**config.mk**
```make
export PLATFORM = ihp-sg13g2
export DESIGN_NAME = apb_master
export DESIGN_NICKNAME = d
export VERILOG_FILES = /design/src/rtl/apb_master.sv
export SDC_FILE = /design/constraint.sdc
export NUM_CORES = 1
export LEC_CHECK = 0
export BUFFER_PORTS_ARGS = -buffer_cell sg13g2_buf_2
export CAP_MARGIN = 40
export CELL_PAD_IN_SITES_DETAIL_PLACEMENT = 1
export CELL_PAD_IN_SITES_GLOBAL_PLACEMENT = 2
export CORE_ASPECT_RATIO = 0.6
export CORE_MARGIN = 30
export CORE_UTILIZATION = 29
export CTS_CLUSTER_SIZE = 7
export DETAILED_ROUTE_END_ITERATION = 10
export PLACE_DENSITY_LB_ADDON = 0.1
export SYNTH_ARGS = -nofsm -noshare
export SYNTH_HDL_FRONTEND = slang
export SYNTH_SLANG_ARGS = --single-unit
```
**constraint.sdc**
```tcl
create_clock -name pclk -period 1.15 [get_ports pclk]
set_clock_uncertainty 0.15 [all_clocks]
set_input_delay 0.23 -clock pclk [delete_from_list [all_inputs] [get_ports pclk]]
set_output_delay 0.23 -clock pclk [all_outputs]
set_load 0.1 [all_outputs]
```
**src/rtl/apb_master.sv**
```systemverilog
// apb_master: APB initiator that turns a valid/ready command into one
// SETUP/ACCESS transfer and returns a single-cycle response pulse carrying
// the read data and a timeout flag. One transfer is outstanding at a time.
module apb_master #(
    parameter int ADDR_WIDTH = 10,
    parameter int DATA_WIDTH = 32,
    parameter int TIMEOUT    = 16
) (
    input  logic                  pclk,
    input  logic                  presetn,
    input  logic                  cmd_valid,
    output logic                  cmd_ready,
    input  logic                  cmd_write,
    input  logic [ADDR_WIDTH-1:0] cmd_addr,
    input  logic [DATA_WIDTH-1:0] cmd_wdata,
    output logic                  rsp_valid,
    output logic [DATA_WIDTH-1:0] rsp_rdata,
    output logic                  rsp_err,
    output logic [ADDR_WIDTH-1:0] paddr,
    output logic                  psel,
    output logic                  penable,
    output logic                  pwrite,
    output logic [DATA_WIDTH-1:0] pwdata,
    input  logic [DATA_WIDTH-1:0] prdata,
    input  logic                  pready
);

    // Wait counter only needs to reach TIMEOUT-1, so it can never wrap.
    localparam int CNT_W = (TIMEOUT < 1) ? 1 : $clog2(TIMEOUT + 1);
    localparam logic [CNT_W-1:0] CNT_LAST = CNT_W'(TIMEOUT - 1);

    typedef enum logic [1:0] {
        IDLE   = 2'd0,
        SETUP  = 2'd1,
        ACCESS = 2'd2,
        RESP   = 2'd3
    } state_t;

    state_t                  state_r;
    logic [CNT_W-1:0]        wait_cnt_r;
    logic                    psel_r;
    logic                    penable_r;
    logic                    pwrite_r;
    logic [ADDR_WIDTH-1:0]   paddr_r;
    logic [DATA_WIDTH-1:0]   pwdata_r;
    logic                    rsp_valid_r;
    logic [DATA_WIDTH-1:0]   rsp_rdata_r;
    logic                    rsp_err_r;

    // Ready is gated by reset so nothing can be accepted while presetn is low.
    assign cmd_ready = (state_r == IDLE) && presetn;

    assign paddr     = paddr_r;
    assign psel      = psel_r;
    assign penable   = penable_r;
    assign pwrite    = pwrite_r;
    assign pwdata    = pwdata_r;
    assign rsp_valid = rsp_valid_r;
    assign rsp_rdata = rsp_rdata_r;
    assign rsp_err   = rsp_err_r;

    // Transfer sequencer: state, bus phase outputs and response registers.
    always_ff @(posedge pclk) begin
        if (!presetn) begin
            state_r     <= IDLE;
            wait_cnt_r  <= '0;
            psel_r      <= 1'b0;
            penable_r   <= 1'b0;
            pwrite_r    <= 1'b0;
            paddr_r     <= '0;
            pwdata_r    <= '0;
            rsp_valid_r <= 1'b0;
            rsp_rdata_r <= '0;
            rsp_err_r   <= 1'b0;
        end else begin
            case (state_r)
                IDLE: begin
                    rsp_valid_r <= 1'b0;
                    if (cmd_valid) begin
                        paddr_r  <= cmd_addr;
                        pwrite_r <= cmd_write;
                        pwdata_r <= cmd_wdata;
                        psel_r   <= 1'b1;
                        penable_r <= 1'b0;
                        state_r  <= SETUP;
                    end else begin
                        psel_r    <= 1'b0;
                        penable_r <= 1'b0;
                    end
                end
                SETUP: begin
                    wait_cnt_r <= '0;
                    penable_r  <= 1'b1;
                    state_r    <= ACCESS;
                end
                ACCESS: begin
                    // pready wins over the timeout when both occur together.
                    if (pready) begin
                        rsp_rdata_r <= pwrite_r ? {DATA_WIDTH{1'b0}} : prdata;
                        rsp_err_r   <= 1'b0;
                        rsp_valid_r <= 1'b1;
                        psel_r      <= 1'b0;
                        penable_r   <= 1'b0;
                        state_r     <= RESP;
                    end else if (wait_cnt_r == CNT_LAST) begin
                        rsp_rdata_r <= {DATA_WIDTH{1'b0}};
                        rsp_err_r   <= 1'b1;
                        rsp_valid_r <= 1'b1;
                        psel_r      <= 1'b0;
                        penable_r   <= 1'b0;
                        state_r     <= RESP;
                    end else begin
                        wait_cnt_r <= wait_cnt_r + CNT_W'(1);
                    end
                end
                RESP: begin
                    rsp_valid_r <= 1'b0;
                    state_r     <= IDLE;
                end
                default: begin
                    psel_r      <= 1'b0;
                    penable_r   <= 1'b0;
                    rsp_valid_r <= 1'b0;
                    state_r     <= IDLE;
                end
            endcase
        end
    end

endmodule

```
### Word-level counts from Yosys, hierarchy flattened

Index checks and enable logic that the tools add are counted.

* add/subtract/negate cells: 1
* equal/unequal tests: 8
* muxes and demuxes: 19
* reduce and logical (&&, ||, !) cells: 15

Operators with widths (number)
* two-way mux 32 bit: 3
* AND reduction 2 bit: 6
* two-way mux 5 bit: 2
* one-hot mux 5 bit (2 select lines): 1
* one-hot mux 2 bit (4 select lines): 1
* nonzero test 2 bit: 4
* two-way mux 1 bit: 6
* two-way mux 2 bit: 3
* inequality test 2 bit, second input constant: 3
* adder 5 x 1 -> 5 bit, second input constant: 1
* equality test 5 x 4 -> 1 bit, second input constant: 1
* equality test 2 bit, second input constant: 2
* one-hot mux 1 bit (2 select lines): 2
* inequality test 3 bit, second input constant: 1
* one-hot mux 1 bit (3 select lines): 1
* AND reduction 3 bit: 1
* nonzero test 3 bit: 1
* equality test 2 x 1 -> 1 bit, second input constant: 1
* logical NOT 2 bit: 1
* OR reduction 2 bit: 1
* logical AND 1 bit: 1

* register bits after elaboration: 86
* output and inout bits: 80

### Depth between registers and ports, before layout

Gate-level depths: netlist of the first run.

* depth in word-level cells: 4
* depth in mapped cells: 7
* mapped depth without buffers: 4

### Least setup slack after synthesis of the first run

OpenSTA, ideal clock, no wires.

* path type: reg2out
* start: register state_r[0]
* end: output cmd_ready
* arrival time: 0.972 ns
* required time: 0.770 ns
* setup slack: -0.202 ns
* cell stages (with the launch flop): 5
* path buffers: 2
* path through: dfrbpq_1 -> nor2_1 -> buf_1 -> buf_1 -> and2_1

* longest elaborated chain between the ends: 2

RTL lines
* start: declaration: line 39 `state_t state_r;`
* start signal: assignment: line 65 `state_r <= IDLE;`
* start signal: assignment: line 85 `state_r <= SETUP;`
* start signal: assignment: line 94 `state_r <= ACCESS;`
* logical NOT 2 bit: line 51 `assign cmd_ready = (state_r == IDLE) && presetn;`
* logical AND 1 bit: line 51
* end: declaration: line 12 `output logic cmd_ready,`

No other way between the ends.

### Final worst setup path of the first run

* start: register state_r[1]
* end: output cmd_ready

Same word-level chain as after synthesis.

==> results of run 1 <==
## power by group through the flow
stage / logic, mW / clock network (mW) / registers [mW]
after floorplan: 0.319 / 0 / 4.72
after global placement: 1.14 / 0 / 4.30
after detailed placement: 1.15 / 0 / 4.30
after CTS: 1.27 / 3.19 / 4.27
after global routing: 1.40 / 3.30 / 4.28
final: 1.31 / 3.08 / 4.27
## state kept, by name (all words and copies together) (netlist names)
register,flops
state_r,2
pwdata,32
wait_cnt_r,5
rsp_rdata,32
rsp_valid,1
penable,1
psel,1
paddr,10
rsp_err,1
pwrite,1
## cell type report
type / instances / area [um^2] / area share [%]
clock inverter: 10 / 54.4 / 0.459
multi-input combinational: 271 / 2790 / 23.5
clock buffer: 17 / 749 / 6.31
inverter: 8 / 43.5 / 0.367
tie: 86 / 624 / 5.26
sequential: 86 / 4220 / 35.6
timing repair buffer: 284 / 3390 / 28.6
## critical path, stage by stage (launching register included)
cell and delay [ns]:
dfrbpq_2 0.18, nor2_2 0.07, buf_2 0.09, and2_2 0.12, buf_16 0.09
## synthesized netlist by cell type, drive strengths merged
cell type / instances
dfrbpq: 86
a22oi: 1
nand3: 47
tiehi: 1
inv: 8
a221oi: 1
mux2: 33
and2: 65
buf: 32
nor4: 2
o21ai: 7
a21oi: 48
and4: 1
or3: 1
nand4: 1
or4: 1
and3: 1
nand3b: 1
nand2: 49
nor2b: 2
nor3: 4
nand2b: 1
nor2: 5
## logic make-up (layout without fill, tap and decap cells)
| group | after synthesis | count (layout) | synth area share (%) |
|---|---|---|---|
| mux | 33 | 33 | 8.30 |
| buf+inv | 40 | 319 | 4.68 |
| flops | 86 | 86 | 57.9 |
| compound gates | 57 | 57 | 7.28 |
| other cells | 1 | 86 | 0.0997 |
| simple gates | 181 | 181 | 21.8 |
## cells in the final DEF (no fill, tap or decap), types with 2 or more instances in the layout
master         instances
buf_1                 42
dfrbpq_2               4
buf_16                22
nand2_2                2
nor3_2                 4
buf_2                152
nor2_2                 2
dfrbpq_1              82
nor2_1                 3
o21ai_1                7
mux2_1                30
nand2_1               47
and2_1                64
nor4_2                 2
a21oi_2                3
dlygate4sd3_1         43
inv_1                 18
buf_4                 26
a21oi_1               45
mux2_2                 3
buf_8                 16
nand3_1               47
tiehi                 86
## per-layer routing
metal,routed length (um),up-vias
Metal1,-,2049
Metal2,12100,1650
Metal3,9140,28
Metal4,163,0
Metal5,0,-
## worst min path at each step
stage,end,cells after the start
after detailed placement,paddr[5]$_SDFFE_PN0P_,2
after floorplan,wait_cnt_r[4]$_SDFFE_PN0P_,1
final,rsp_rdata[12]$_SDFFE_PN0P_,3
after global routing,rsp_rdata[5]$_SDFFE_PN0P_,3
after global placement,paddr[5]$_SDFFE_PN0P_,2
after CTS,rsp_rdata[25]$_SDFFE_PN0P_,3
## metrics by stage
step | instance area, um^2 | TNS, ns | hold WS, ns | setup slack (ns) | util, %
global placement | 9860 | -0.398 | 0.134 | -0.0368 | 40.0
CTS | 11600 | -1.78 | 0.00351 | -0.0846 | 46.9
finish | 11900 | -1.75 | 0.0375 | -0.0837 | 48.1
floorplan | 7910 | 0 | 0.135 | 0.00663 | -
detailed placement | 9860 | -1.12 | 0.137 | -0.0620 | 40.0
global route | 11900 | -3.81 | 0.0100 | -0.144 | 48.1
## repair_timing
item / 4_1_cts / 5_1_grt
hold buffers: 43 / 0
hold endpoints to repair: 43 / 0
pin swaps: 5 / 9
setup endpoints to repair: 47 / 94
gates cloned: 0 / 0
setup buffers: 12 / 3
resized for setup: 20 / 43
==> impl_metrics.csv, run 1 <==
group,metric,value,unit
critical_path,path_max_fanout,2,
timing,drv_fanout,1,
global_route,antenna_found_initial,0,
floorplan,die-height,183,um
global_route,grt_pass1_vias,4273,
routing,viasPerCell,4.89,
cts,cts_tree,"built",
layout,layout-drive-gt1-share,31.2,%
synth,synth_seq_cells,86,
power_and_ir_drop,p_sw,1.84,mW
global_route,top_usage_layer,"Metal2",
power_and_ir_drop,p_leak,826,nW
global_route,grtUsagemetal2,14.6,%
critical_path,arrival,0.85,ns
layout,final_cell_count_no_fill,762,
critical_path,worstSetupPathType,"flip-flop to output port",
routing,wl_per_cell,28.1,um
timing,fin_crit_sh,107,%
flow_run,cap_violations,0,
global_route,grt_max_degree,17,
critical_path,cp_data_required_time,0.77,ns
timing,relSlewSlack,90.7,%
timing,min_period,1.23,ns
floorplan,io_pins,159,
floorplan,initial_core_util,29.5,%
synth,yosys.area.top_type_share,57.9,%
floorplan,chipWidth,265,um
synth,synth_area_leaders,"dfrbpq_1, and2_1, mux2_1",
placement,dp.cells,678,
global_route,grtUsagemetal4,0,%
min_path,min_from,"prdata[12]",
routing,drt_first_pass_iters,4,
critical_path,cp-end-kind,"output port",
synth,synth_area_per_cell,18.3,um^2
floorplan,core,24700,um^2
routing,routed_wirelength,21400,um
placement,hpwl,16900,um
global_route,track_usage,5.85,%
outcome,outcome,"finished, violations left",
cts,cts_made_buffers,17,
power_and_ir_drop,p_sw_share,21.2,%
timing,setup_ws,-0.0837,ns
outcome,violations,"fanout limit, setup timing",
routing,vias,3727,
min_path,hold_class,"input pin to flip-flop",
synth,ys.warnings.count,1,
power_and_ir_drop,seq_power_share,49.3,%
floorplan,tap_cells,0,
synth,synth_top_area_cell,"dfrbpq_1",
timing,rsz0062_at_grt,"yes",
placement,routabilityCongestion,0.541,
timing,tightestPinTransition,0.232,ns
power_and_ir_drop,p_int,6.83,mW
timing,fmax,811,MHz
layout,area_delta_synth_final,63.0,%
cts,htree_levels,4,
power_and_ir_drop,p_comb_share,15.2,%
timing,hold_viol,0,
placement,port_buffers,158,
power_and_ir_drop,fin_total_pwr,8.66,mW
critical_path,r2r_start,"state_r[0]$_SDFFE_PN0P_",
critical_path,cp-start-kind,"flip-flop",
critical_path,crit_start,"state_r[1]$_SDFFE_PN0P_",
power_and_ir_drop,irDropWorstVdd,9.35,mV
synth,syn-instance-count,398,
cts,path_clk_slew,0.03,ns
routing,antenna_left,0,
layout,nets,833,
power_and_ir_drop,p_clk_share,35.6,%
timing,maxSlewViolCount,0,
global_route,gr-total-overflow,0,
power_and_ir_drop,p_per_area,730,nW/um^2
global_route,use_metal3,9.30,%
synth,synth_cell_types,29,
synth,ys_seq_area_share,57.9,%
layout,num_antenna_cells,0,
layout,num-fill-cells,1670,
critical_path,crit_end,"cmd_ready",
timing,setup_violations,34,
critical_path,r2r_cells,7,
cts,cts.sinks,86,
cts,clk_latency,0.30,ns
routing,route.detailed.drc,0,
critical_path,reg2reg_slack,-0.07,ns
cts,cts-root-buf,"buf_8",
critical_path,r2r-end,"rsp_rdata[1]$_SDFFE_PN0P_",
synth,syn-cell-area,7280,um^2
routing,drt_iter0_markers,128,
global_route,grt_pass1_wl,31400,um
floorplan,row_count,32,
cts,clk_path_buf_depth,2,
floorplan,dieArea,48300,um^2
No activity file was read; power rests on OpenSTA's default activity.
==> run 2, diff against run 1 <==
Settings changed: ABC_AREA set to 1, CORE_UTILIZATION 29 to 28.
==> impl_metrics.csv, run 2 <==
group,metric,value,unit
outcome,outcome,"finished, violations left",
outcome,violations,"fanout limit, setup timing",
floorplan,initial_core_util,28.5,%
routing,route.detailed.drc,0,
layout,num_antenna_cells,0,
cts,cts.sinks,86,
layout,area_delta_synth_final,75.9,%
routing,drt_first_pass_iters,4,
global_route,track_usage,5.91,%
critical_path,r2r-end,"wait_cnt_r[2]$_SDFFE_PN0P_",
floorplan,core,24700,um^2
timing,min_period,1.21,ns
timing,setup_tns,-0.862,ns
global_route,grt_pass1_wl,31900,um
power_and_ir_drop,irDropWorstVdd,10.1,mV
floorplan,dieArea,48400,um^2
timing,timing.hold.ws,0.0140,ns
timing,relSlewSlack,89.9,%
layout,final_common_cell,"buf_2",
critical_path,cp-start-kind,"flip-flop",
critical_path,cp_data_required_time,0.77,ns
synth,synth_top_area_cell,"dfrbpq_1",
critical_path,arrival,0.83,ns
placement,placed_area,9690,um^2
timing,tightestPinTransition,0.252,ns
min_path,min_from,"cmd_write",
layout,design_area,12400,um^2
routing,viasPerCell,4.79,
floorplan,chipWidth,265,um
global_route,antenna_found_initial,0,
critical_path,r2r_cells,9,
timing,hold_viol,0,
global_route,gr-total-overflow,0,
floorplan,tap_cells,0,
floorplan,io_pins,159,
synth,yosys.area.top_type_share,59.8,%
routing,vias,3850,
synth,synth_commonest_cells,"dfrbpq_1, a21oi_1, inv_1",
routing,wl_per_cell,26.8,um
synth,synth_area_leaders,"dfrbpq_1, a21oi_1, o21ai_1",
routing,routed_wirelength,21500,um
critical_path,worstSetupPathType,"flip-flop to output port",
timing,fin_crit_sh,106,%
cts,cts_tree,"built",
flow_run,cap_violations,0,
power_and_ir_drop,p_leak,810,nW
synth,synth_area_per_cell,16.2,um^2
routing,antenna_left,0,
timing,setup_ws,-0.0638,ns
placement,pre_cts_slack,-0.0943,ns
placement,hpwl,17200,um
global_route,grt_max_degree,17,
cts,clk_latency,0.30,ns
cts,path_clk_slew,0.03,ns
min_path,hold_class,"input pin to flip-flop",
layout,mostFrequentLayoutCells,"buf_2, tiehi, dfrbpq_1",
placement,routabilityCongestion,0.536,
critical_path,cp-end-kind,"output port",
cts,cts_made_buffers,17,
synth,synth_seq_cells,86,
timing,rsz0062_at_grt,"yes",
timing,fmax,824,MHz
cts,cts-root-buf,"buf_8",
synth,yosysMostFrequentCell,"dfrbpq_1",
layout,num-fill-cells,1650,
critical_path,reg2reg_slack,-0.04,ns
routing,drt_iter0_markers,102,
layout,nets,875,
placement,port_buffers,158,
power_and_ir_drop,fin_total_pwr,9.38,mW
synth,ys.warnings.count,1,
synth,synthFlopType,"dfrbpq_1",
power_and_ir_drop,p_per_area,757,nW/um^2
cts,htree_levels,4,
global_route,grt_pass1_vias,4392,
layout,layout-drive-gt1-share,39.1,%
floorplan,row_count,32,
min_path,hold_end,"pwrite$_SDFFE_PN0P_",
cts,clk_path_buf_depth,2,
synth,syn-cell-area,7040,um^2
critical_path,path_max_fanout,2,
critical_path,r2r_start,"state_r[1]$_SDFFE_PN0P_",
synth,synth_cell_types,16,
synth,syn-instance-count,434,
timing,drv_fanout,1,
min_path,hold_path_depth,3,
timing,setup_violations,41,
floorplan,die-height,183,um
timing,maxSlewViolCount,0,
synth,ys_seq_area_share,59.8,%
==> run 2: changes by cell type in the layout (fill, tap and decap cells not counted), moves of 11 or more <==
| cell | previous run | this run |
|---|---|---|
| a21oi_2 | 3 | 34 |
| and2_1 | 64 | 32 |
| buf_4 | 26 | 37 |
| inv_1 | 18 | 62 |
| mux2_1 | 30 | 0 |
| nand2_1 | 47 | 7 |
| nand2_2 | 2 | 42 |
| o21ai_1 | 7 | 46 |
==> run 2: critical path, cell delays in order (launching register included) <==
cell and delay, ns:
dfrbpq_2 0.18, nor2_2 0.07, inv_2 0.04, nor2_2 0.11, buf_16 0.12
==> run 2: layer usage <==
| metal | track usage (%) | up-vias | wire length, um |
|---|---|---|---|
| Metal5 | 0 | - | 0 |
| Metal4 | 0 | 0 | 107 |
| Metal3 | 8.84 | 16 | 8610 |
| Metal2 | 15.5 | 1697 | 12800 |
| Metal1 | - | 2137 | - |
==> run 2: cells by family after synthesis <==
logic type             count (synthesis)  synth area share [%]
DFF                                   86                  59.8
other                                  1                 0.103
buffers and inverters                 86                  7.68
and+or+nand+nor                      130                  15.5
AOI/OAI and AO/OA                    131                  16.9
==> run 2: how the worst max path moves through the flow <==
stage	from	end	cells past startpoint
2_1_floorplan	presetn	cmd_ready	4
3_3_place_gp	pready	rsp_rdata[30]$_SDFFE_PN0P_	8
3_5_place_dp	pready	rsp_rdata[25]$_SDFFE_PN0P_	8
4_1_cts	state_r[0]$_SDFFE_PN0P_	cmd_ready	4
5_1_grt	state_r[1]$_SDFFE_PN0P_	wait_cnt_r[2]$_SDFFE_PN0P_	9
6_report	state_r[1]$_SDFFE_PN0P_	cmd_ready	4
==> run 2: where the power goes <==
group	internal, mW	switching (mW)
Sequential	4.32	0.0707
Combinational	0.697	1.20
Clock	2.11	0.995
==> run 2: per-stage QoR <==
step | utilization (%) | cells
finish | 50.1 | 804
global route | 50.1 | 804
CTS | 47.8 | 801
detailed placement | 39.2 | 719
global placement | 39.2 | 719
floorplan | - | 519
==> run 2: timing repair <==
| action | in CTS | in global routing |
|---|---|---|
| endpoints found under the hold margin | 41 | 0 |
| setup buffers | 15 | 5 |
| resized for setup | 94 | 76 |
| hold buffers | 41 | 0 |
| pin swaps | 25 | 27 |
| setup endpoints to repair | 37 | 98 |
==> run 2: layout make-up <==
class,instances,area [um^2],share of cell area [%]
clock buffers,17,749,6.05
inverters,53,290,2.34
multi-input cells,261,2620,21.1
repair buffers,291,3830,30.9
flip-flops and latches,86,4220,34.1
clock inverters,10,54.4,0.439
tie cells,86,624,5.04
